The PDK used here is ASAP7 with modified .lib files: the timing, capacitance and power values were changed, while the .lef, .gds and wire RC files are unchanged. All results below are for the modified .lib, and differ from what the original PDK gives.

--- config.mk ---
export PLATFORM = asap7
export DESIGN_NAME = decode_stage_flat
export DESIGN_NICKNAME = d
export VERILOG_FILES = /design/src/rtl/decode_pkg.sv /design/src/rtl/decode_if.sv /design/src/rtl/decode_fields.sv /design/src/rtl/decode_stage.sv /design/src/flat_wrapper.sv
export SDC_FILE = /design/constraint.sdc
export NUM_CORES = 1
export LEC_CHECK = 0
export ABC_AREA = 1
export BUFFER_PORTS_ARGS = -buffer_cell BUFx2_ASAP7_75t_R
export CORE_MARGIN = 1.5
export CORE_UTILIZATION = 31
export CORNER = WC
export CTS_CLUSTER_DIAMETER = 30
export DETAILED_ROUTE_END_ITERATION = 12
export PLACE_DENSITY = 0.59
export SYNTH_ARGS = -nofsm -noshare
export SYNTH_HDL_FRONTEND = slang
export SYNTH_SLANG_ARGS = --single-unit
export WC_NLDM_LIB_FILES = /design/modified/asap7sc7p5t_AO_RVT_SS_nldm_211120.lib /design/modified/asap7sc7p5t_INVBUF_RVT_SS_nldm_220122.lib /design/modified/asap7sc7p5t_OA_RVT_SS_nldm_211120.lib /design/modified/asap7sc7p5t_SIMPLE_RVT_SS_nldm_211120.lib /design/modified/asap7sc7p5t_SEQ_RVT_SS_nldm_220123.lib
--- constraint.sdc ---
# times in ps, capacitances in fF
create_clock -name clk -period 315 [get_ports clk]
set_clock_uncertainty 15 [all_clocks]
set_input_delay 63 -clock clk [delete_from_list [all_inputs] [get_ports clk]]
set_output_delay 63 -clock clk [all_outputs]
set_load 5 [all_outputs]
--- src/rtl/decode_pkg.sv ---
// rtl/decode_pkg.sv - shared field positions, ALU opcodes and decoded entry type for decode_stage
package decode_pkg;

    localparam int IW = 32;
    localparam int DW = 16;

    localparam int FIRST_LD_HI  = 31;
    localparam int FIRST_LD_LO  = 30;
    localparam int SPECIAL_BIT  = 29;
    localparam int SECOND_LD_HI = 28;
    localparam int SECOND_LD_LO = 25;
    localparam int ALU_OC_HI    = 28;
    localparam int ALU_OC_LO    = 26;
    localparam int B_COND_HI    = 24;
    localparam int B_COND_LO    = 21;
    localparam int DEST_HI      = 24;
    localparam int DEST_LO      = 22;
    localparam int PTR_HI       = 21;
    localparam int PTR_LO       = 19;
    localparam int OP1_HI       = 21;
    localparam int OP1_LO       = 19;
    localparam int OP2_HI       = 18;
    localparam int OP2_LO       = 16;
    localparam int IMM_HI       = 15;
    localparam int IMM_LO       = 0;

    localparam logic [2:0] ALU_ADD = 3'b001;
    localparam logic [2:0] ALU_SUB = 3'b010;
    localparam logic [2:0] ALU_AND = 3'b011;
    localparam logic [2:0] ALU_OR  = 3'b100;
    localparam logic [2:0] ALU_XOR = 3'b101;
    localparam logic [2:0] ALU_NOT = 3'b110;

    typedef struct packed {
        logic [1:0]    first_ld;
        logic          special_enc;
        logic [3:0]    second_ld;
        logic [2:0]    alu_oc;
        logic [3:0]    b_cond;
        logic [2:0]    dest_reg;
        logic [2:0]    pointer_reg;
        logic [2:0]    op_1_reg;
        logic [2:0]    op_2_reg;
        logic [DW-1:0] immediate;
        logic [DW-1:0] offset;
        logic          is_nop;
        logic          illegal;
    } dec_entry_t;

    // Only the six defined ALU opcodes are legal; 000 and 111 are unassigned.
    function automatic logic alu_oc_illegal(input logic [2:0] oc);
        return !((oc == ALU_ADD) || (oc == ALU_SUB) || (oc == ALU_AND) ||
                 (oc == ALU_OR)  || (oc == ALU_XOR) || (oc == ALU_NOT));
    endfunction

endpackage

--- src/rtl/decode_if.sv ---
// rtl/decode_if.sv - fetch-side and execute-side handshake plus decoded fields of decode_stage
interface decode_if #(
    parameter int IW = 32,
    parameter int DW = 16
);
    logic          in_valid;
    logic          in_ready;
    logic [IW-1:0] instr;

    logic          out_valid;
    logic          out_ready;
    logic [1:0]    first_ld;
    logic          special_enc;
    logic [3:0]    second_ld;
    logic [2:0]    alu_oc;
    logic [3:0]    b_cond;
    logic [2:0]    dest_reg;
    logic [2:0]    pointer_reg;
    logic [2:0]    op_1_reg;
    logic [2:0]    op_2_reg;
    logic [DW-1:0] immediate;
    logic [DW-1:0] offset;
    logic          is_nop;
    logic          illegal;

    modport slave (
        input  in_valid, instr, out_ready,
        output in_ready, out_valid, first_ld, special_enc, second_ld, alu_oc,
               b_cond, dest_reg, pointer_reg, op_1_reg, op_2_reg, immediate,
               offset, is_nop, illegal
    );

    modport master (
        output in_valid, instr, out_ready,
        input  in_ready, out_valid, first_ld, special_enc, second_ld, alu_oc,
               b_cond, dest_reg, pointer_reg, op_1_reg, op_2_reg, immediate,
               offset, is_nop, illegal
    );
endinterface

--- src/rtl/decode_fields.sv ---
// rtl/decode_fields.sv - combinational split of one instruction word into a decoded entry
module decode_fields
    import decode_pkg::*;
(
    input  logic [IW-1:0] instr,
    output dec_entry_t    fields
);

    // Pure bit extraction plus the two derived flags.
    always_comb begin
        fields             = '0;
        fields.first_ld    = instr[FIRST_LD_HI:FIRST_LD_LO];
        fields.special_enc = instr[SPECIAL_BIT];
        fields.second_ld   = instr[SECOND_LD_HI:SECOND_LD_LO];
        fields.alu_oc      = instr[ALU_OC_HI:ALU_OC_LO];
        fields.b_cond      = instr[B_COND_HI:B_COND_LO];
        fields.dest_reg    = instr[DEST_HI:DEST_LO];
        fields.pointer_reg = instr[PTR_HI:PTR_LO];
        fields.op_1_reg    = instr[OP1_HI:OP1_LO];
        fields.op_2_reg    = instr[OP2_HI:OP2_LO];
        fields.immediate   = instr[IMM_HI:IMM_LO];
        fields.offset      = instr[IMM_HI:IMM_LO];
        fields.is_nop      = (instr == '0);
        fields.illegal     = instr[SPECIAL_BIT] && alu_oc_illegal(instr[ALU_OC_HI:ALU_OC_LO]);
    end

endmodule

--- src/rtl/decode_stage.sv ---
// rtl/decode_stage.sv - instruction decode stage with 2-entry skid buffer (optional DECODE_PERF_CNT_EN counters)
module decode_stage
    import decode_pkg::*;
(
    input  logic        clk,
    input  logic        rst,
    input  logic        flush,
    decode_if.slave     bus
`ifdef DECODE_PERF_CNT_EN
    ,
    output logic [15:0] dec_count,
    output logic [15:0] illegal_count
`endif
);

    dec_entry_t fields_in;
    dec_entry_t main_q, main_d;
    dec_entry_t skid_q, skid_d;
    logic       main_v, main_v_d;
    logic       skid_v, skid_v_d;
    logic       accept;
    logic       consume;

    decode_fields u_fields (
        .instr  (bus.instr),
        .fields (fields_in)
    );

    // in_ready comes straight from the skid flag, so fetch never sees execute's ready.
    assign bus.in_ready  = !skid_v;
    assign bus.out_valid = main_v;
    assign accept        = bus.in_valid && !skid_v;
    assign consume       = main_v && bus.out_ready;

    assign bus.first_ld    = main_q.first_ld;
    assign bus.special_enc = main_q.special_enc;
    assign bus.second_ld   = main_q.second_ld;
    assign bus.alu_oc      = main_q.alu_oc;
    assign bus.b_cond      = main_q.b_cond;
    assign bus.dest_reg    = main_q.dest_reg;
    assign bus.pointer_reg = main_q.pointer_reg;
    assign bus.op_1_reg    = main_q.op_1_reg;
    assign bus.op_2_reg    = main_q.op_2_reg;
    assign bus.immediate   = main_q.immediate;
    assign bus.offset      = main_q.offset;
    assign bus.is_nop      = main_q.is_nop;
    assign bus.illegal     = main_q.illegal;

    // Next-state of the MAIN/SKID pair: refill MAIN from SKID first to keep order.
    always_comb begin
        main_d   = main_q;
        main_v_d = main_v;
        skid_d   = skid_q;
        skid_v_d = skid_v;
        if (!main_v || consume) begin
            if (skid_v) begin
                main_d   = skid_q;
                main_v_d = 1'b1;
                skid_v_d = accept;
                if (accept) begin
                    skid_d = fields_in;
                end
            end else begin
                main_v_d = accept;
                if (accept) begin
                    main_d = fields_in;
                end
            end
        end else if (accept) begin
            skid_d   = fields_in;
            skid_v_d = 1'b1;
        end
    end

    // Entry registers; flush behaves exactly like reset and overrides accept/consume.
    always_ff @(posedge clk) begin
        if (rst || flush) begin
            main_q <= '0;
            skid_q <= '0;
            main_v <= 1'b0;
            skid_v <= 1'b0;
        end else begin
            main_q <= main_d;
            skid_q <= skid_d;
            main_v <= main_v_d;
            skid_v <= skid_v_d;
        end
    end

`ifdef DECODE_PERF_CNT_EN
    // Saturating consume counters; they survive flush and clear only on reset.
    always_ff @(posedge clk) begin
        if (rst) begin
            dec_count     <= '0;
            illegal_count <= '0;
        end else if (consume && !flush) begin
            if (dec_count != 16'hFFFF) begin
                dec_count <= dec_count + 16'd1;
            end
            if (main_q.illegal && (illegal_count != 16'hFFFF)) begin
                illegal_count <= illegal_count + 16'd1;
            end
        end
    end
`endif

endmodule

--- src/flat_wrapper.sv ---
// flat-port wrapper written by rule: the top's interface ports become plain ports
module decode_stage_flat import decode_pkg::*;
  (clk, rst, flush, bus_in_valid, bus_instr, bus_out_ready, bus_in_ready, bus_out_valid, bus_first_ld, bus_special_enc, bus_second_ld, bus_alu_oc, bus_b_cond, bus_dest_reg, bus_pointer_reg, bus_op_1_reg, bus_op_2_reg, bus_immediate, bus_offset, bus_is_nop, bus_illegal);
  decode_if bus_i ();
  input  logic clk;
  input  logic rst;
  input  logic flush;
  input wire logic [$bits(bus_i.in_valid)-1:0] bus_in_valid;
  input wire logic [$bits(bus_i.instr)-1:0] bus_instr;
  input wire logic [$bits(bus_i.out_ready)-1:0] bus_out_ready;
  output wire logic [$bits(bus_i.in_ready)-1:0] bus_in_ready;
  output wire logic [$bits(bus_i.out_valid)-1:0] bus_out_valid;
  output wire logic [$bits(bus_i.first_ld)-1:0] bus_first_ld;
  output wire logic [$bits(bus_i.special_enc)-1:0] bus_special_enc;
  output wire logic [$bits(bus_i.second_ld)-1:0] bus_second_ld;
  output wire logic [$bits(bus_i.alu_oc)-1:0] bus_alu_oc;
  output wire logic [$bits(bus_i.b_cond)-1:0] bus_b_cond;
  output wire logic [$bits(bus_i.dest_reg)-1:0] bus_dest_reg;
  output wire logic [$bits(bus_i.pointer_reg)-1:0] bus_pointer_reg;
  output wire logic [$bits(bus_i.op_1_reg)-1:0] bus_op_1_reg;
  output wire logic [$bits(bus_i.op_2_reg)-1:0] bus_op_2_reg;
  output wire logic [$bits(bus_i.immediate)-1:0] bus_immediate;
  output wire logic [$bits(bus_i.offset)-1:0] bus_offset;
  output wire logic [$bits(bus_i.is_nop)-1:0] bus_is_nop;
  output wire logic [$bits(bus_i.illegal)-1:0] bus_illegal;
  assign bus_i.in_valid = bus_in_valid;
  assign bus_i.instr = bus_instr;
  assign bus_i.out_ready = bus_out_ready;
  assign bus_in_ready = bus_i.in_ready;
  assign bus_out_valid = bus_i.out_valid;
  assign bus_first_ld = bus_i.first_ld;
  assign bus_special_enc = bus_i.special_enc;
  assign bus_second_ld = bus_i.second_ld;
  assign bus_alu_oc = bus_i.alu_oc;
  assign bus_b_cond = bus_i.b_cond;
  assign bus_dest_reg = bus_i.dest_reg;
  assign bus_pointer_reg = bus_i.pointer_reg;
  assign bus_op_1_reg = bus_i.op_1_reg;
  assign bus_op_2_reg = bus_i.op_2_reg;
  assign bus_immediate = bus_i.immediate;
  assign bus_offset = bus_i.offset;
  assign bus_is_nop = bus_i.is_nop;
  assign bus_illegal = bus_i.illegal;
  decode_stage u_core (.clk(clk), .rst(rst), .flush(flush), .bus(bus_i));
endmodule
--- asap7_excerpts/config.mk ---
# Some lines of asap7/config.mk
# The design's config.mk overrides what is set with ?=.
export DONT_USE_CELLS          = *x1p*_ASAP7* *xp*_ASAP7*
export DONT_USE_CELLS          += SDF* ICG*
export IO_PLACER_H             ?= M4
export IO_PLACER_V             ?= M5
export PLACE_DENSITY ?= 0.60
export MIN_ROUTING_LAYER       ?= M2
export MIN_CLK_ROUTING_LAYER   ?= M4
export MAX_ROUTING_LAYER       ?= M7
--- asap7_excerpts/tech.lef ---
# Some lines of asap7/lef/asap7_tech_1x_201209.lef
LAYER M1
  TYPE ROUTING ;
  DIRECTION VERTICAL ;
  PITCH 0.036 ;
  WIDTH 0.018 ;
END M1
LAYER M2
  TYPE ROUTING ;
  DIRECTION HORIZONTAL ;
  WIDTH 0.018 ;
  PITCH 0.045 0.036 ;
END M2
LAYER M3
  TYPE ROUTING ;
  DIRECTION VERTICAL ;
  PITCH 0.036 ;
  WIDTH 0.018 ;
END M3
LAYER M4
  TYPE ROUTING ;
  DIRECTION HORIZONTAL ;
  PITCH 0.048 ;
  WIDTH 0.024 ;
END M4
LAYER M5
  TYPE ROUTING ;
  DIRECTION VERTICAL ;
  PITCH 0.048 ;
  WIDTH 0.024 ;
END M5
LAYER M6
  TYPE ROUTING ;
  DIRECTION HORIZONTAL ;
  PITCH 0.064 ;
  WIDTH 0.032 ;
END M6
LAYER M7
  TYPE ROUTING ;
  DIRECTION VERTICAL ;
  PITCH 0.064 ;
  WIDTH 0.032 ;
  TYPE ROUTING ;
  DIRECTION VERTICAL ;
END M7
# Some lines of asap7/lef/asap7sc7p5t_28_R_1x_220121a.lef
SITE asap7sc7p5t
  CLASS CORE ;
  SIZE 0.054 BY 0.270 ;
END asap7sc7p5t
--- asap7_excerpts/setRC.tcl ---
# Some lines of asap7/setRC.tcl
# Resistance in kohm and capacitance in fF, per um of wire. Final timing uses extracted values instead.
set_layer_rc -layer M2 -resistance 4.62311E-02 -capacitance 1.84542E-01
set_layer_rc -layer M3 -resistance 3.63251E-02 -capacitance 1.53955E-01
set_layer_rc -layer M4 -resistance 2.03083E-02 -capacitance 1.89434E-01
set_layer_rc -layer M5 -resistance 1.93005E-02 -capacitance 1.71593E-01
set_layer_rc -layer M6 -resistance 1.18619E-02 -capacitance 1.76146E-01
set_layer_rc -layer M7 -resistance 1.25311E-02 -capacitance 1.47030E-01
set_wire_rc -signal -resistance 3.23151E-02 -capacitance 1.73323E-01
set_wire_rc -clock -resistance 5.13971E-02 -capacitance 1.44549E-01
--- asap7_excerpts/modified/cells.lib ---
/* modified .lib: these are not the original PDK's values */
/* Excerpt of the modified library that the flow read. It holds, for a selection of cell families,
   the type with the most instances after synthesis of run 1. It also covers part of the worst setup
   path after layout of run 1. Delay tables are given for some arcs of that path, cut to the rows
   and columns near its slews and loads. The other tables are samples, cut to their first index
   points. Units and nominal conditions, the same in each file, are given once. Other cells,
   attributes and tables are omitted. */
/* /design/modified/asap7sc7p5t_AO_RVT_SS_nldm_211120.lib (modified) */
library (asap7sc7p5t_AO_RVT_SS_nldm_211120) {
  delay_model : table_lookup;
  capacitive_load_unit (1,ff);
  leakage_power_unit : "1pW";
  time_unit : "1ps";
  voltage_unit : "1V";
  input_threshold_pct_fall : 50;
  input_threshold_pct_rise : 50;
  nom_voltage : 0.63;
  output_threshold_pct_fall : 50;
  output_threshold_pct_rise : 50;
  slew_lower_threshold_pct_fall : 10;
  slew_lower_threshold_pct_rise : 10;
  slew_upper_threshold_pct_fall : 90;
  slew_upper_threshold_pct_rise : 90;
  lu_table_template (delay_template_7x7_x1) {
    variable_1 : input_net_transition;
    variable_2 : total_output_net_capacitance;
  }
  cell (AO21x1_ASAP7_75t_R) {
    area : 0.08748;
    leakage_power () {
      value : 1739.17;
    }
    pin (Y) {
      direction : output;
      function : "(A1 * A2) + (B)";
      timing () {
        related_pin : "A1";
        timing_sense : positive_unate;
        timing_type : combinational;
        cell_rise (delay_template_7x7_x1) {
          index_1 ("5, 10, 20");
          index_2 ("0.72, 1.44, 2.88");
          values ( \
            "14.2276, 17.2552, 22.8331", \
            "14.9557, 17.985, 23.5622", \
            "16.3639, 19.3735, 24.9524" \
          );
        }
      }
    }
    pin (A1) {
      direction : input;
      capacitance : 0.730599;
      rise_capacitance : 0.730599;
      fall_capacitance : 0.720025;
    }
    pin (A2) {
      direction : input;
      capacitance : 0.750118;
      rise_capacitance : 0.74978;
      fall_capacitance : 0.750118;
    }
    pin (B) {
      direction : input;
      capacitance : 0.75138;
      rise_capacitance : 0.745984;
      fall_capacitance : 0.75138;
    }
  }
}
/* /design/modified/asap7sc7p5t_INVBUF_RVT_SS_nldm_220122.lib (modified) */
library (asap7sc7p5t_INVBUF_RVT_SS_nldm_211120) {
  lu_table_template (delay_template_7x7_x1) {
    variable_1 : input_net_transition;
    variable_2 : total_output_net_capacitance;
  }
  cell (BUFx10_ASAP7_75t_R) {
    area : 0.20412;
    pin (Y) {
      direction : output;
      function : "A";
      timing () {
        related_pin : "A";
        timing_sense : positive_unate;
        timing_type : combinational;
        cell_fall (delay_template_7x7_x1) {
          index_1 ("20, 40");
          index_2 ("46.08, 92.16, 184.32");
          values ( \
            "44.6237, 61.4542, 94.374", \
            "50.0379, 66.8055, 99.7128" \
          );
        }
      }
    }
    pin (A) {
      direction : input;
      capacitance : 1.43816;
      rise_capacitance : 1.43816;
      fall_capacitance : 1.43788;
    }
  }
  cell (BUFx2_ASAP7_75t_R) {
    area : 0.0729;
    leakage_power () {
      value : 1942.48;
    }
    pin (Y) {
      direction : output;
      function : "A";
      timing () {
        related_pin : "A";
        timing_sense : positive_unate;
        timing_type : combinational;
        cell_fall (delay_template_7x7_x1) {
          index_1 ("40, 80, 160");
          index_2 ("2.88, 5.76");
          values ( \
            "32.1448, 37.8103", \
            "40.3567, 46.2403", \
            "51.1861, 57.3781" \
          );
        }
      }
    }
    pin (A) {
      direction : input;
      capacitance : 0.64832;
      rise_capacitance : 0.64832;
      fall_capacitance : 0.64816;
    }
  }
  cell (INVx1_ASAP7_75t_R) {
    area : 0.04374;
    leakage_power () {
      value : 629.371;
    }
    pin (Y) {
      direction : output;
      function : "!A";
      timing () {
        related_pin : "A";
        timing_sense : negative_unate;
        timing_type : combinational;
        cell_rise (delay_template_7x7_x1) {
          index_1 ("5, 10");
          index_2 ("0.72, 1.44");
          values ( \
            "6.35906, 9.35891", \
            "7.49152, 10.5121" \
          );
        }
      }
    }
    pin (A) {
      direction : input;
      capacitance : 0.763971;
      rise_capacitance : 0.763971;
      fall_capacitance : 0.763108;
    }
  }
}
/* /design/modified/asap7sc7p5t_OA_RVT_SS_nldm_211120.lib (modified) */
library (asap7sc7p5t_OA_RVT_SS_nldm_211120) {
  lu_table_template (delay_template_7x7_x1) {
    variable_1 : input_net_transition;
    variable_2 : total_output_net_capacitance;
  }
  power_lut_template (power_template_7x7_x1) {
    variable_1 : input_transition_time;
    variable_2 : total_output_net_capacitance;
  }
  cell (OA21x2_ASAP7_75t_R) {
    area : 0.10206;
    leakage_power () {
      value : 2645.42;
    }
    pin (Y) {
      direction : output;
      function : "(A1 * B) + (A2 * B)";
      timing () {
        related_pin : "A1";
        timing_sense : positive_unate;
        timing_type : combinational;
        cell_rise (delay_template_7x7_x1) {
          index_1 ("5, 10, 20");
          index_2 ("1.44, 2.88, 5.76");
          values ( \
            "23.8559, 28.4396, 36.44", \
            "25.0654, 29.6555, 37.6585", \
            "27.7928, 32.3609, 40.37" \
          );
        }
      }
      internal_power () {
        related_pin : "B";
        when : "(!A1 * A2)";
        rise_power (power_template_7x7_x1) {
          index_1 ("5, 10, 20");
          index_2 ("1.44, 2.88, 5.76");
          values ( \
            "0.158302, 0.165256, 0.171735", \
            "0.156087, 0.162796, 0.169387", \
            "0.152346, 0.158422, 0.165003" \
          );
        }
      }
    }
    pin (A1) {
      direction : input;
      capacitance : 0.697687;
      rise_capacitance : 0.69133;
      fall_capacitance : 0.697687;
    }
    pin (A2) {
      direction : input;
      capacitance : 0.738377;
      rise_capacitance : 0.738377;
      fall_capacitance : 0.737317;
    }
    pin (B) {
      direction : input;
      capacitance : 0.722987;
      rise_capacitance : 0.722987;
      fall_capacitance : 0.714744;
    }
  }
}
/* /design/modified/asap7sc7p5t_SIMPLE_RVT_SS_nldm_211120.lib (modified) */
library (asap7sc7p5t_SIMPLE_RVT_SS_nldm_211120) {
  lu_table_template (delay_template_7x7_x1) {
    variable_1 : input_net_transition;
    variable_2 : total_output_net_capacitance;
  }
  power_lut_template (power_template_7x7_x1) {
    variable_1 : input_transition_time;
    variable_2 : total_output_net_capacitance;
  }
  cell (AND3x1_ASAP7_75t_R) {
    area : 0.08748;
    leakage_power () {
      value : 2623.57;
    }
    pin (Y) {
      direction : output;
      function : "(A * B * C)";
      timing () {
        related_pin : "A";
        timing_sense : positive_unate;
        timing_type : combinational;
        cell_rise (delay_template_7x7_x1) {
          index_1 ("5, 10");
          index_2 ("0.72, 1.44, 2.88");
          values ( \
            "29.774, 35.1903, 44.5868", \
            "30.8978, 36.2822, 45.7056" \
          );
        }
      }
    }
    pin (A) {
      direction : input;
      capacitance : 0.559641;
      rise_capacitance : 0.557987;
      fall_capacitance : 0.559641;
    }
    pin (B) {
      direction : input;
      capacitance : 0.521356;
      rise_capacitance : 0.521356;
      fall_capacitance : 0.512024;
    }
    pin (C) {
      direction : input;
      capacitance : 0.52055;
      rise_capacitance : 0.52055;
      fall_capacitance : 0.509415;
    }
  }
  cell (NAND2x1_ASAP7_75t_R) {
    area : 0.08748;
    leakage_power () {
      value : 805.721;
    }
    pin (Y) {
      direction : output;
      function : "(!A) + (!B)";
      timing () {
        related_pin : "A";
        timing_sense : negative_unate;
        timing_type : combinational;
        cell_rise (delay_template_7x7_x1) {
          index_1 ("5, 10");
          index_2 ("0.72, 1.44, 2.88");
          values ( \
            "8.7558, 11.5321, 16.9678", \
            "9.71755, 12.5177, 17.976" \
          );
        }
      }
    }
    pin (A) {
      direction : input;
      capacitance : 1.12838;
      rise_capacitance : 1.12838;
      fall_capacitance : 1.08875;
    }
    pin (B) {
      direction : input;
      capacitance : 1.12782;
      rise_capacitance : 1.12771;
      fall_capacitance : 1.12782;
    }
  }
  cell (NOR2x1_ASAP7_75t_R) {
    area : 0.08748;
    leakage_power () {
      value : 1623.04;
    }
    pin (Y) {
      direction : output;
      function : "(!A * !B)";
      timing () {
        related_pin : "A";
        timing_sense : negative_unate;
        timing_type : combinational;
        cell_rise (delay_template_7x7_x1) {
          index_1 ("5, 10, 20");
          index_2 ("0.72, 1.44, 2.88");
          values ( \
            "13.108, 17.4791, 26.1259", \
            "14.6422, 19.0457, 27.728", \
            "17.2981, 21.7345, 30.4696" \
          );
        }
      }
      internal_power () {
        related_pin : "B";
        rise_power (power_template_7x7_x1) {
          index_1 ("5, 10");
          index_2 ("0.72, 1.44");
          values ( \
            "0.139669, 0.141702", \
            "0.135924, 0.138363" \
          );
        }
      }
    }
    pin (A) {
      direction : input;
      capacitance : 0.911999;
      rise_capacitance : 0.885699;
      fall_capacitance : 0.911999;
    }
    pin (B) {
      direction : input;
      capacitance : 0.926984;
      rise_capacitance : 0.926984;
      fall_capacitance : 0.925313;
    }
  }
  cell (OR2x2_ASAP7_75t_R) {
    area : 0.08748;
    leakage_power () {
      value : 2587.31;
    }
    pin (Y) {
      direction : output;
      function : "(A) + (B)";
      timing () {
        related_pin : "A";
        timing_sense : positive_unate;
        timing_type : combinational;
        cell_rise (delay_template_7x7_x1) {
          index_1 ("5, 10");
          index_2 ("1.44, 2.88");
          values ( \
            "16.698, 20.0945", \
            "17.9033, 21.2966" \
          );
        }
      }
    }
    pin (A) {
      direction : input;
      capacitance : 0.529798;
      rise_capacitance : 0.5204;
      fall_capacitance : 0.529798;
    }
    pin (B) {
      direction : input;
      capacitance : 0.54524;
      rise_capacitance : 0.54524;
      fall_capacitance : 0.544113;
    }
  }
}
/* /design/modified/asap7sc7p5t_SEQ_RVT_SS_nldm_220123.lib (modified) */
library (asap7sc7p5t_SEQ_RVT_SS_nldm_220123) {
  lu_table_template (delay_template_7x7) {
    variable_1 : input_net_transition;
    variable_2 : total_output_net_capacitance;
  }
  power_lut_template (passive_power_template_7x1) {
    variable_1 : input_transition_time;
  }
  cell (DFFHQNx1_ASAP7_75t_R) {
    area : 0.2916;
    leakage_power () {
      value : 2550.07;
    }
    pin (QN) {
      direction : output;
      function : "IQN";
    }
    pin (CLK) {
      direction : input;
      capacitance : 0.540432;
      rise_capacitance : 0.540346;
      fall_capacitance : 0.540432;
      internal_power () {
        when : "(!D * !QN)";
        fall_power (passive_power_template_7x1) {
          index_1 ("5, 10, 20");
          values ( \
            "0.469354, 0.467167, 0.462906" \
          );
        }
      }
    }
    pin (D) {
      direction : input;
      capacitance : 0.634918;
      rise_capacitance : 0.634918;
      fall_capacitance : 0.627575;
    }
    ff (IQN,IQNN) {
      clocked_on : "CLK";
      next_state : "!D";
    }
  }
  cell (DFFHQNx2_ASAP7_75t_R) {
    area : 0.30618;
    pin (QN) {
      direction : output;
      function : "IQN";
      timing () {
        related_pin : "CLK";
        timing_sense : non_unate;
        timing_type : rising_edge;
        cell_fall (delay_template_7x7) {
          index_1 ("10, 20, 40");
          index_2 ("2.88, 5.76");
          values ( \
            "59.3513, 68.2692", \
            "61.5126, 70.386", \
            "65.652, 74.523" \
          );
        }
      }
    }
    pin (CLK) {
      direction : input;
      capacitance : 0.542286;
      rise_capacitance : 0.542286;
      fall_capacitance : 0.540385;
    }
    pin (D) {
      direction : input;
      capacitance : 0.635347;
      rise_capacitance : 0.635347;
      fall_capacitance : 0.628066;
    }
    ff (IQN,IQNN) {
      clocked_on : "CLK";
      next_state : "!D";
    }
  }
}
The following results are with the modified .lib, not the original.
Cells and area after synthesis of run 1, for the excerpt's cell types:

Instances and area
* DFFHQNx1: number 70, area of all instances 20.412 sq um
* OA21x2: number 66, area of all instances 6.736 sq um
* INVx1: number 47, area of all instances 2.056 sq um
* NOR2x1: number 44, area of all instances 3.849 sq um
* AO21x1: number 42, area of all instances 3.674 sq um
* NAND2x1: number 37, area of all instances 3.237 sq um
* BUFx2: number 34, area of all instances 2.479 sq um
* OR2x2: number 14, area of all instances 1.225 sq um
* AND3x1: number 1, area of all instances 0.087 sq um
* types not in the excerpt (11): number 63, area of all instances 7.654 sq um
* total: number 418, area of all instances 51.409 sq um

Slew, load and delay along the final worst setup path of run 1:

Loads are pin plus wire capacitance. Wire resistance can move a delay away from a plain table lookup.

* path kind: reg2out
* clock arrival at the launching flip-flop: 68.1 ps

Arc by arc
* DFFHQNx2: pins CLK to QN, edges rise to fall, wire delay to the input 0.0 ps, slew at the input 28.1 ps, fanout 4, load capacitance 4.77 fF, arc delay 68.8 ps, arrival at the output 136.9 ps
* BUFx10: pins A to Y, edges fall to fall, wire delay to the input 0.1 ps, slew at the input 37.4 ps, fanout 49, load capacitance 47.33 fF, arc delay 41.4 ps, arrival at the output 178.4 ps
* BUFx2: pins A to Y, edges fall to fall, wire delay to the input 2.2 ps, slew at the input 48.1 ps, fanout 1, load capacitance 5.49 fF, arc delay 38.4 ps, arrival at the output 219.0 ps

* arrival time: 220.0 ps
* data required time: 237.0 ps
* slack: 17.0 ps

The following results are with the modified .lib, not the original.
==> impl_metrics.yaml, run 1 <==
run_status:
  outcome: "complete, no violations"
worst_setup_path:
  worst_path_largest_cell_delay_ps: 69
  required_ps: 237
  critPathKind: "reg -> out"
  r2r-start: "u_core.skid_v$_SDFFE_PP0P_"
  r2r-end: "u_core.bus.op_2_reg[1]$_SDFFE_PP0P_"
  path_max_fanout: 49
  reg2reg_depth: 5
  cp-start-kind: "flop"
  r2r_slack_ps: 61
  crit_path_start: "u_core.skid_v$_SDFFE_PP0P_"
  crit_chain: "BUFx10 -> BUFx2"
  critPathCapture: "bus_in_ready"
  cp_slowest_cell: "DFFHQNx2"
  critPathCaptureType: "primary output"
  worstPathArrival_ps: 220
min_path:
  hp-start: "bus_instr[7]"
  hp-class: "in -> reg"
timing:
  period_share_pct: 94.6
  tightestPinTransition_ps: 103
  drv_slew: 0
  rsz0062_at_grt: "no"
  finalSetupViolations: 0
  finalSetupTns_ps: 0
  max_freq_ghz: 3.36
  post-route-min-period_ps: 298
  slew-limit-headroom_pct: 67.9
  finalHoldViolCount: 0
routing:
  wl_per_cell_um: 1.81
  first_pass_iters: 2
  wl_m2_um: 443
  vias: 3500
  wl_m3_um: 456
  routed_wirelength_mm: 1.06
  avgViaCountPerCell: 5.99
  wl_m4_um: 83
  drc: 0
  first_iter_violations: 80
  postRouteAntennaNets: 0
clock_network:
  cts_tree: "built"
  cts_made_buffers: 9
  htreeDepth: 3
  path_clk_slew_ps: 29
  post-cts-setup-buffer-count: 0
  clock_latency_ps: 70
  hold_buffers: 0
  cts-root-to-sink-buffers: 2
  root_buffer: "BUFx4"
  clock-sinks: 70
synth:
  syn_nets: 455
  yosys.area.top_type: "DFFHQNx1"
  synth-seq-cells: 70
  syn_area_um2: 51.4
  synth_cells: 418
  yosys_warnings: 1
  postSynthAreaPerCell_um2: 0.123
  ys.flop_type: "DFFHQNx1"
  synthArstFlopShare_pct: 0
  synth.top_cell.area_share_pct: 39.7
  synthTopCellsByArea: "DFFHQNx1 40%, OA21x2 13%, NOR2x1 7.5%, AO21x1 7.1%, NAND2x1 6.3%"
  yosysUniqueCellTypes: 20
  ys_seq_area_share_pct: 39.7
finish:
  fin_util_pct: 36.3
  syn_to_final_growth_pct: 15.2
  drive_gt1_share_pct: 48.2
  regMostFlops: "u_core.skid_q"
  nFillCells: 849
  nNetsFinal: 522
  n_antenna_cell: 0
  largest_reg_flops: 34
die:
  core_area_um2: 163
  die-area_um2: 252
  num_io_pins: 99
  die_x_um: 15.9
  floorplan.initialDensity_pct: 31.5
  fp-row-count: 47
  die_y_um: 15.9
pwr:
  p_per_area_nw_per_um2: 7470
  leakage_nw: 755
  p_total_uw: 442
  ir_worst_vdd_v: 0.00163
flow_run:
  max_cap_violations: 0
global_routing:
  grt_usage_pct: 5.27
  use_m4_pct: 2.62
  m3_usage_pct: 9.76
  m2_usage_pct: 11.2
  grt-ovfl-total: 0
  grt_pass1_wl_mm: 1.67
  grt-busiest-layer: "M2"
  grt_pass1_vias: 3471
  grt_start_max_net_pins: 50
placement:
  place_hpwl_um: 807
  gp_congestion: 0.520
  io_buffers: 98
## per-layer routing
metal	up-vias	share of wire [%]
M7	-	0
M6	0	0
M5	0	7.2
M4	72	7.8
M3	168	43
M2	1794	42
M1	1466	-
## cells by family after synthesis
kind of cell,after synthesis,share of synthesized area [%]
AOI/OAI and AO/OA,146,28.9
buffers and inverters,102,14.2
DFF,70,39.7
and+or+nand+nor,100,17.3
## power breakdown
group          total, mW  switching, mW  leakage (nW)  internal [mW]
Clock              0.140         0.0949          28.0         0.0451
Sequential         0.225        0.00261           147          0.223
Combinational     0.0771         0.0477           579         0.0289
Total              0.442          0.145           755          0.297
## what timing repair did
item,in CTS,in global routing
hold endpoints to repair,0,0
gates resized for setup,1,1
setup endpoints to repair,1,1
## synthesized netlist by cell type (4+ instances only)
master and count:
INVx1 47, OA21x2 66, NOR2x1 44, DFFHQNx1 70, BUFx12f 4, BUFx6f 4, AO21x1 42, AOI21x1 9
NAND2x1 37, BUFx3 10, BUFx2 34, OR2x2 14, OA211x2 27
## through the flow
stage          hold slack (ps)  area [um2]  instances  setup slack (ps)
2_1_floorplan             41.3        51.4        418              56.0
3_3_place_gp              42.9        57.5        568              41.8
3_5_place_dp              42.8        57.5        568              37.9
4_1_cts                   3.89        59.2        584             0.857
5_1_grt                  0.828        59.2        584              5.52
6_report                  5.67        59.2        584              17.0
## worst max-delay path: cells and delay by family, from the launching register on
kind | cells | cell delay (ps)
buffers and inverters | 2 | 80
DFF | 1 | 69
## area by class of cell
type / instances / area (um2) / share of cell area (%)
clock buffer: 10 / 1.18 / 1.99
sequential: 70 / 20.4 / 34.5
timing repair buffer: 109 / 8.47 / 14.3
clock inverter: 6 / 0.496 / 0.837
inverter: 49 / 2.17 / 3.67
multi-input combinational: 246 / 23.7 / 40.1
tap: 94 / 2.74 / 4.63
## worst min-delay path by stage
stage,to,slack [ps],cells after the start
5_1_grt,u_core.skid_q[9]$_SDFFE_PP0P_,0.8,3
3_5_place_dp,u_core.skid_q[8]$_SDFFE_PP0P_,43,2
6_report,u_core.skid_q[9]$_SDFFE_PP0P_,6,3
3_3_place_gp,u_core.skid_q[8]$_SDFFE_PP0P_,43,2
4_1_cts,u_core.skid_q[9]$_SDFFE_PP0P_,4,3
2_1_floorplan,u_core.skid_q[52]$_SDFFE_PP0P_,41,2
## placed cells by master (no fill, tap or decap), drive strengths merged
| master | count |
|---|---|
| AND3 | 1 |
| AO21 | 42 |
| AOI21 | 9 |
| BUF | 119 |
| DFFHQN | 70 |
| INV | 55 |
| NAND2 | 38 |
| NAND3 | 1 |
| NOR2 | 44 |
| OA21 | 66 |
| OA211 | 27 |
| OAI21 | 2 |
| OR2 | 14 |
| OR3 | 2 |
No activity file was read; power rests on OpenSTA's default activity.
==> run 2: changes to the inputs <==
--- a/config.mk
+++ b/config.mk
@@ -5,8 +5,8 @@
 export SDC_FILE = /design/constraint.sdc
 export NUM_CORES = 1
 export LEC_CHECK = 0
-export ABC_AREA = 1
 export BUFFER_PORTS_ARGS = -buffer_cell BUFx2_ASAP7_75t_R
+export CAP_MARGIN = 20
 export CORE_MARGIN = 1.5
 export CORE_UTILIZATION = 31
 export CORNER = WC
The following results are with the modified .lib, not the original.
==> run 2 against run 1 <==
Via count fell by 3.1%. Hold slack gained 17 ps. Critical path depth is the same. Design area down 4.0%. Setup slack worse by 3.0 ps. Global-route usage decreased by 0.25 points. Final cell count shrank 6.2%. Non-clock buffer count down 5. Clock power hardly changed.
==> impl_metrics.yaml, run 2 <==
run_status:
  outcome: "complete, no violations"
placement:
  io_buffers: 98
  place_hpwl_um: 711
  gp_congestion: 0.510
  dpl.cell_count: 532
global_routing:
  grt_usage_pct: 5.02
  grt_pass1_wl_mm: 1.57
  grt_start_max_net_pins: 72
  grt_pass1_vias: 3190
  grt-ovfl-total: 0
clock_network:
  clock-sinks: 70
  cts_tree: "built"
  hold_buffers: 0
  post-cts-setup-buffer-count: 0
  path_clk_slew_ps: 29
  cts_made_buffers: 9
  cts-root-to-sink-buffers: 2
  root_buffer: "BUFx4"
  htreeDepth: 3
  clock_latency_ps: 68
synth:
  yosys.area.top_type: "DFFHQNx1"
  syn_nets: 429
  yosys_warnings: 1
  synth-seq-cells: 70
  synthTopCellsByArea: "DFFHQNx1 41%, OA211x2 16%, NAND2x1 12%, NOR2x1 6.9%, BUFx2 6.4%"
  synth.top_cell.area_share_pct: 41.4
  yosysUniqueCellTypes: 18
  ys_seq_area_share_pct: 41.4
  postSynthAreaPerCell_um2: 0.126
  ys.flop_type: "DFFHQNx1"
  synth_cells: 392
  syn_area_um2: 49.3
  synthArstFlopShare_pct: 0
  synth.most_common_cell: "DFFHQNx1"
  synthTopCellsByCount: "70 x DFFHQNx1, 68 x OA211x2, 67 x NAND2x1"
worst_setup_path:
  cp_num_buf_inv: 2
  critPathKind: "reg -> out"
  worstPathArrival_ps: 223
  critPathCaptureType: "primary output"
  cp_slowest_cell: "DFFHQNx2"
  worst_path_largest_cell_delay_ps: 66
  cp-start-kind: "flop"
  crit_family: "buffers and inverters"
  crit_chain: "BUFx10 -> BUFx3"
  path_max_fanout: 69
  required_ps: 237
die:
  die_y_um: 15.6
  die-area_um2: 244
  die_x_um: 15.6
  floorplan.initialDensity_pct: 31.6
  num_io_pins: 99
  fp-row-count: 46
  core_area_um2: 156
pwr:
  p_per_area_nw_per_um2: 7610
  p_total_uw: 433
  ir_worst_vdd_v: 0.00203
  leakage_nw: 695
routing:
  vias: 3390
  wl_per_cell_um: 1.82
  drc: 0
  postRouteAntennaNets: 0
  first_iter_violations: 103
  avgViaCountPerCell: 6.19
  first_pass_iters: 2
  routed_wirelength_um: 997
timing:
  max_freq_ghz: 3.32
  slew-limit-headroom_pct: 66.7
  finalSetupViolations: 0
  rsz0062_at_grt: "no"
  drv_slew: 0
  finalSetupTns_ps: 0
  period_share_pct: 95.6
  tightestPinTransition_ps: 107
  finalHoldViolCount: 0
  post-route-min-period_ps: 301
flow_run:
  max_cap_violations: 0
min_path:
  hp-class: "in -> reg"
finish:
  drive_gt1_share_pct: 42.3
  final_common_cell: "BUFx2"
  fin_util_pct: 36.4
  layout_common_cells: "98 x BUFx2, 69 x DFFHQNx1, 68 x OA211x2"
  regMostFlops: "u_core.skid_q"
  syn_to_final_growth_pct: 15.2
  nNetsFinal: 488
  n_antenna_cell: 0
  fin_cells: 548
  largest_reg_flops: 34
-- run 2: power by group --
group	switching [mW]	internal, mW
Sequential	0.00486	0.223
Combinational	0.0430	0.0233
Clock	0.0899	0.0483
-- run 2: cell families (layout without fill, tap and decap cells) --
kind of cell           after synthesis  count (layout)  share of synthesized area [%]
AOI/OAI and AO/OA                  106             106                           22.9
buffers and inverters               94             158                           13.6
and+or+nand+nor                    122             122                           22.1
DFF                                 70              70                           41.4
-- run 2: what timing repair did --
action	4_1_cts	5_1_grt
endpoints found under the setup margin	0	1
endpoints found under the hold margin	0	0
resized for setup	0	1
-- run 2: per-stage QoR --
step | setup slack (ps) | hold slack (ps) | area (um2)
final | 14.0 | 22.7 | 56.9
after global routing | 4.46 | 17.2 | 56.9
after detailed placement | 40.1 | 63.9 | 55.1
after floorplan | 43.1 | 58.5 | 49.3
after global placement | 42.4 | 61.5 | 55.1
after CTS | 4.76 | 21.2 | 56.8
-- run 2: final cells by class --
| cell class | count | area (um2) |
|---|---|---|
| timing repair buffer | 104 | 8.14 |
| clock inverter | 5 | 0.350 |
| inverter | 38 | 1.68 |
| tap | 92 | 2.68 |
| multi-input combinational | 228 | 22.2 |
| clock buffer | 11 | 1.36 |
| fill | 786 | 99.4 |
| sequential | 70 | 20.4 |
-- run 2: metal layers --
metal / routed length, um / GRT usage (%) / share of wire, %
M2: 414 / 11.0 / 42
M3: 443 / 9.04 / 44
M4: 73 / 2.00 / 7.3
M5: 65 / 2.69 / 6.5
M6: 0 / 0 / 0
M7: 0 / 0 / 0
-- run 2: worst paths after layout --
| check | slack [ps] | startpoint | endpoint | cells past startpoint |
|---|---|---|---|---|
| max reg2reg | 50 | u_core.bus.out_valid$_SDFFE_PP0P_ | u_core.bus.op_2_reg[2]$_SDFFE_PP0P_ | 5 |
| min reg2reg | 65 | u_core.skid_q[1]$_SDFFE_PP0P_ | u_core.skid_q[1]$_SDFFE_PP0P_ | 3 |
| max | 14 | u_core.skid_v$_SDFFE_PP0P_ | bus_in_ready | 2 |
| min | 23 | bus_instr[5] | u_core.skid_q[7]$_SDFFE_PP0P_ | 2 |
==> run 3: changes to the inputs <==
--- a/config.mk
+++ b/config.mk
@@ -13,6 +13,7 @@
 export CTS_CLUSTER_DIAMETER = 30
 export DETAILED_ROUTE_END_ITERATION = 12
 export PLACE_DENSITY = 0.59
+export SETUP_SLACK_MARGIN = 15.0
 export SYNTH_ARGS = -nofsm -noshare
 export SYNTH_HDL_FRONTEND = slang
 export SYNTH_SLANG_ARGS = --single-unit
The following results are with the modified .lib, not the original.
==> run 3 against run 2 <==
First-iteration DRC count decreased by 11%. Fmax increased by 4.8%. Via count increased by 1.8%. Global-route usage increased by 0.25 points. Sequential power about the same. Combinational power about the same. Critical path type unchanged. Largest cell class unchanged. Die area unchanged. Highest routed layer unchanged. Setup slack improved by 14 ps.
==> impl_metrics.yaml, run 3 (synthesized netlist as in run 2, its figures left out) <==
clock_network:
  clock_latency_ps: 68
  cts_made_buffers: 9
  clock-sinks: 70
  path_clk_slew_ps: 29
  hold_buffers: 0
  root_buffer: "BUFx4"
  cts-root-to-sink-buffers: 2
  cts_tree: "built"
  htreeDepth: 3
timing:
  post-route-min-period_ps: 287
  period_share_pct: 91.2
  tightestPinTransition_ps: 104
  max_freq_ghz: 3.48
  rsz0062_at_grt: "no"
  finalSetupTns_ps: 0
  slew-limit-headroom_pct: 67.5
  holdWs_ps: 22.7
  finalSetupViolations: 0
  drv_slew: 0
  finalHoldViolCount: 0
worst_setup_path:
  reg2reg_depth: 5
  required_ps: 237
  critPathCaptureType: "primary output"
  crit_family: "flip-flops"
  r2r_slack_ps: 52
  path_max_fanout: 35
  cp-start-kind: "flop"
  r2r-end: "u_core.bus.op_2_reg[2]$_SDFFE_PP0P_"
  worst_path_largest_cell_delay_ps: 73
  cp.depth: 2
  cp_num_buf_inv: 2
  crit_chain: "BUFx16f -> BUFx3"
  r2r-start: "u_core.bus.out_valid$_SDFFE_PP0P_"
  cp_slowest_cell: "DFFHQNx2"
  worstPathArrival_ps: 209
  critPathKind: "reg -> out"
pwr:
  p_per_area_nw_per_um2: 7570
  leakage_nw: 706
  switching_power_uw: 138
  power_frac_seq_pct: 52.6
  p_comb_share_pct: 15.5
  power_frac_clock_pct: 32.0
  ir_worst_vdd_v: 0.00204
  p_int_uw: 294
  p_sw_share_pct: 31.9
routing:
  wl_per_cell_um: 1.91
  routed_wirelength_mm: 1.05
  avgViaCountPerCell: 6.27
  vias: 3450
  postRouteAntennaNets: 0
  first_pass_iters: 2
  first_iter_violations: 92
  drc: 0
placement:
  placed_area_um2: 55.1
  gp_congestion: 0.510
  place_hpwl_um: 711
  dpl.cell_count: 532
  io_buffers: 98
min_path:
  min_path_cells: 2
  hp-start: "bus_instr[7]"
  hp-class: "in -> reg"
  min_to: "u_core.skid_q[9]$_SDFFE_PP0P_"
global_routing:
  grt_pass1_vias: 3271
  grt_pass1_wl_mm: 1.64
  grt-ovfl-total: 0
  grt_start_max_net_pins: 72
  grt_usage_pct: 5.27
finish:
  layout_common_cells: "99 x BUFx2, 69 x DFFHQNx1, 68 x OA211x2"
  largest_reg_flops: 34
  fin_util_pct: 36.6
  n_antenna_cell: 0
  syn_to_final_growth_pct: 16.0
  drive_gt1_share_pct: 42.6
  regMostFlops: "u_core.skid_q"
  final_common_cell: "BUFx2"
  nFillCells: 789
  fin_cells: 550
  multiInputGateArea_um2: 22.2
  regArea_um2: 20.4
  final_area_um2: 57.2
  nNetsFinal: 490
run_status:
  outcome: "complete, no violations"
die:
  die-area_um2: 244
  floorplan.initialDensity_pct: 31.6
  fp-row-count: 46
  die_y_um: 15.6
  die_x_um: 15.6
  num_io_pins: 99
  core_area_um2: 156
flow_run:
  max_cap_violations: 0
-- run 3: cell types whose count changed in the layout (fill, tap and decap cells not counted) --
cell,previous run,this run
BUFx10,4,3
BUFx16f,0,1
BUFx2,98,99
BUFx8,1,2
-- run 3: per-stage QoR --
stage | setup WS [ps] | total power, mW
5_1_grt | 18.0 | 0.446
4_1_cts | 17.8 | 0.436
6_report | 27.7 | 0.433
3_5_place_dp | 40.1 | 0.303
2_1_floorplan | 43.1 | 0.287
3_3_place_gp | 42.4 | 0.303
-- run 3: area by class of cell --
type	count	share of cell area [%]
clock buffer	11	2.37
clock inverter	5	0.611
inverter	38	2.93
multi-input combinational	228	38.9
sequential	70	35.7
tap	92	4.69
timing repair buffer	106	14.9
-- run 3: power by group through the flow --
| stage | clock network [mW] | logic [mW] | registers [mW] |
|---|---|---|---|
| 3_5_place_dp | 0 | 0.0675 | 0.235 |
| 3_3_place_gp | 0 | 0.0673 | 0.235 |
| 6_report | 0.139 | 0.0670 | 0.228 |
| 4_1_cts | 0.141 | 0.0679 | 0.228 |
| 2_1_floorplan | 0 | 0.0520 | 0.235 |
| 5_1_grt | 0.148 | 0.0704 | 0.228 |
-- run 3: worst max path at each step --
| stage | startpoint | end |
|---|---|---|
| finish | u_core.skid_v$_SDFFE_PP0P_ | bus_in_ready |
| global route | u_core.skid_v$_SDFFE_PP0P_ | bus_in_ready |
| CTS | u_core.skid_v$_SDFFE_PP0P_ | bus_in_ready |
| detailed placement | bus_in_valid | u_core.skid_q[6]$_SDFFE_PP0P_ |
| global placement | bus_in_valid | u_core.skid_q[7]$_SDFFE_PP0P_ |
| floorplan | u_core.skid_v$_SDFFE_PP0P_ | u_core.skid_q[0]$_SDFFE_PP0P_ |
-- run 3: layer usage --
metal	track usage, %	wire length (um)	vias up
M1	-	-	1408
M2	11.5	434	1795
M3	9.64	472	183
M4	2.04	79	64
M5	2.71	65	0
M6	0	0	0
M7	0	0	-
-- run 3: worst reg2reg max path: stages (launching register included) --
cell and delay [ps]:
DFFHQNx1 60, NOR2x1 36, AO21x2 30, BUFx10 32, NAND2x1 45, OA211x2 32
-- run 3: repair_timing --
item                       4_1_cts  5_1_grt
hold endpoints to repair         0        0
gates resized for setup          2        1
cloned                           1        0
setup buffers                    0        1
setup endpoints to repair        1        1
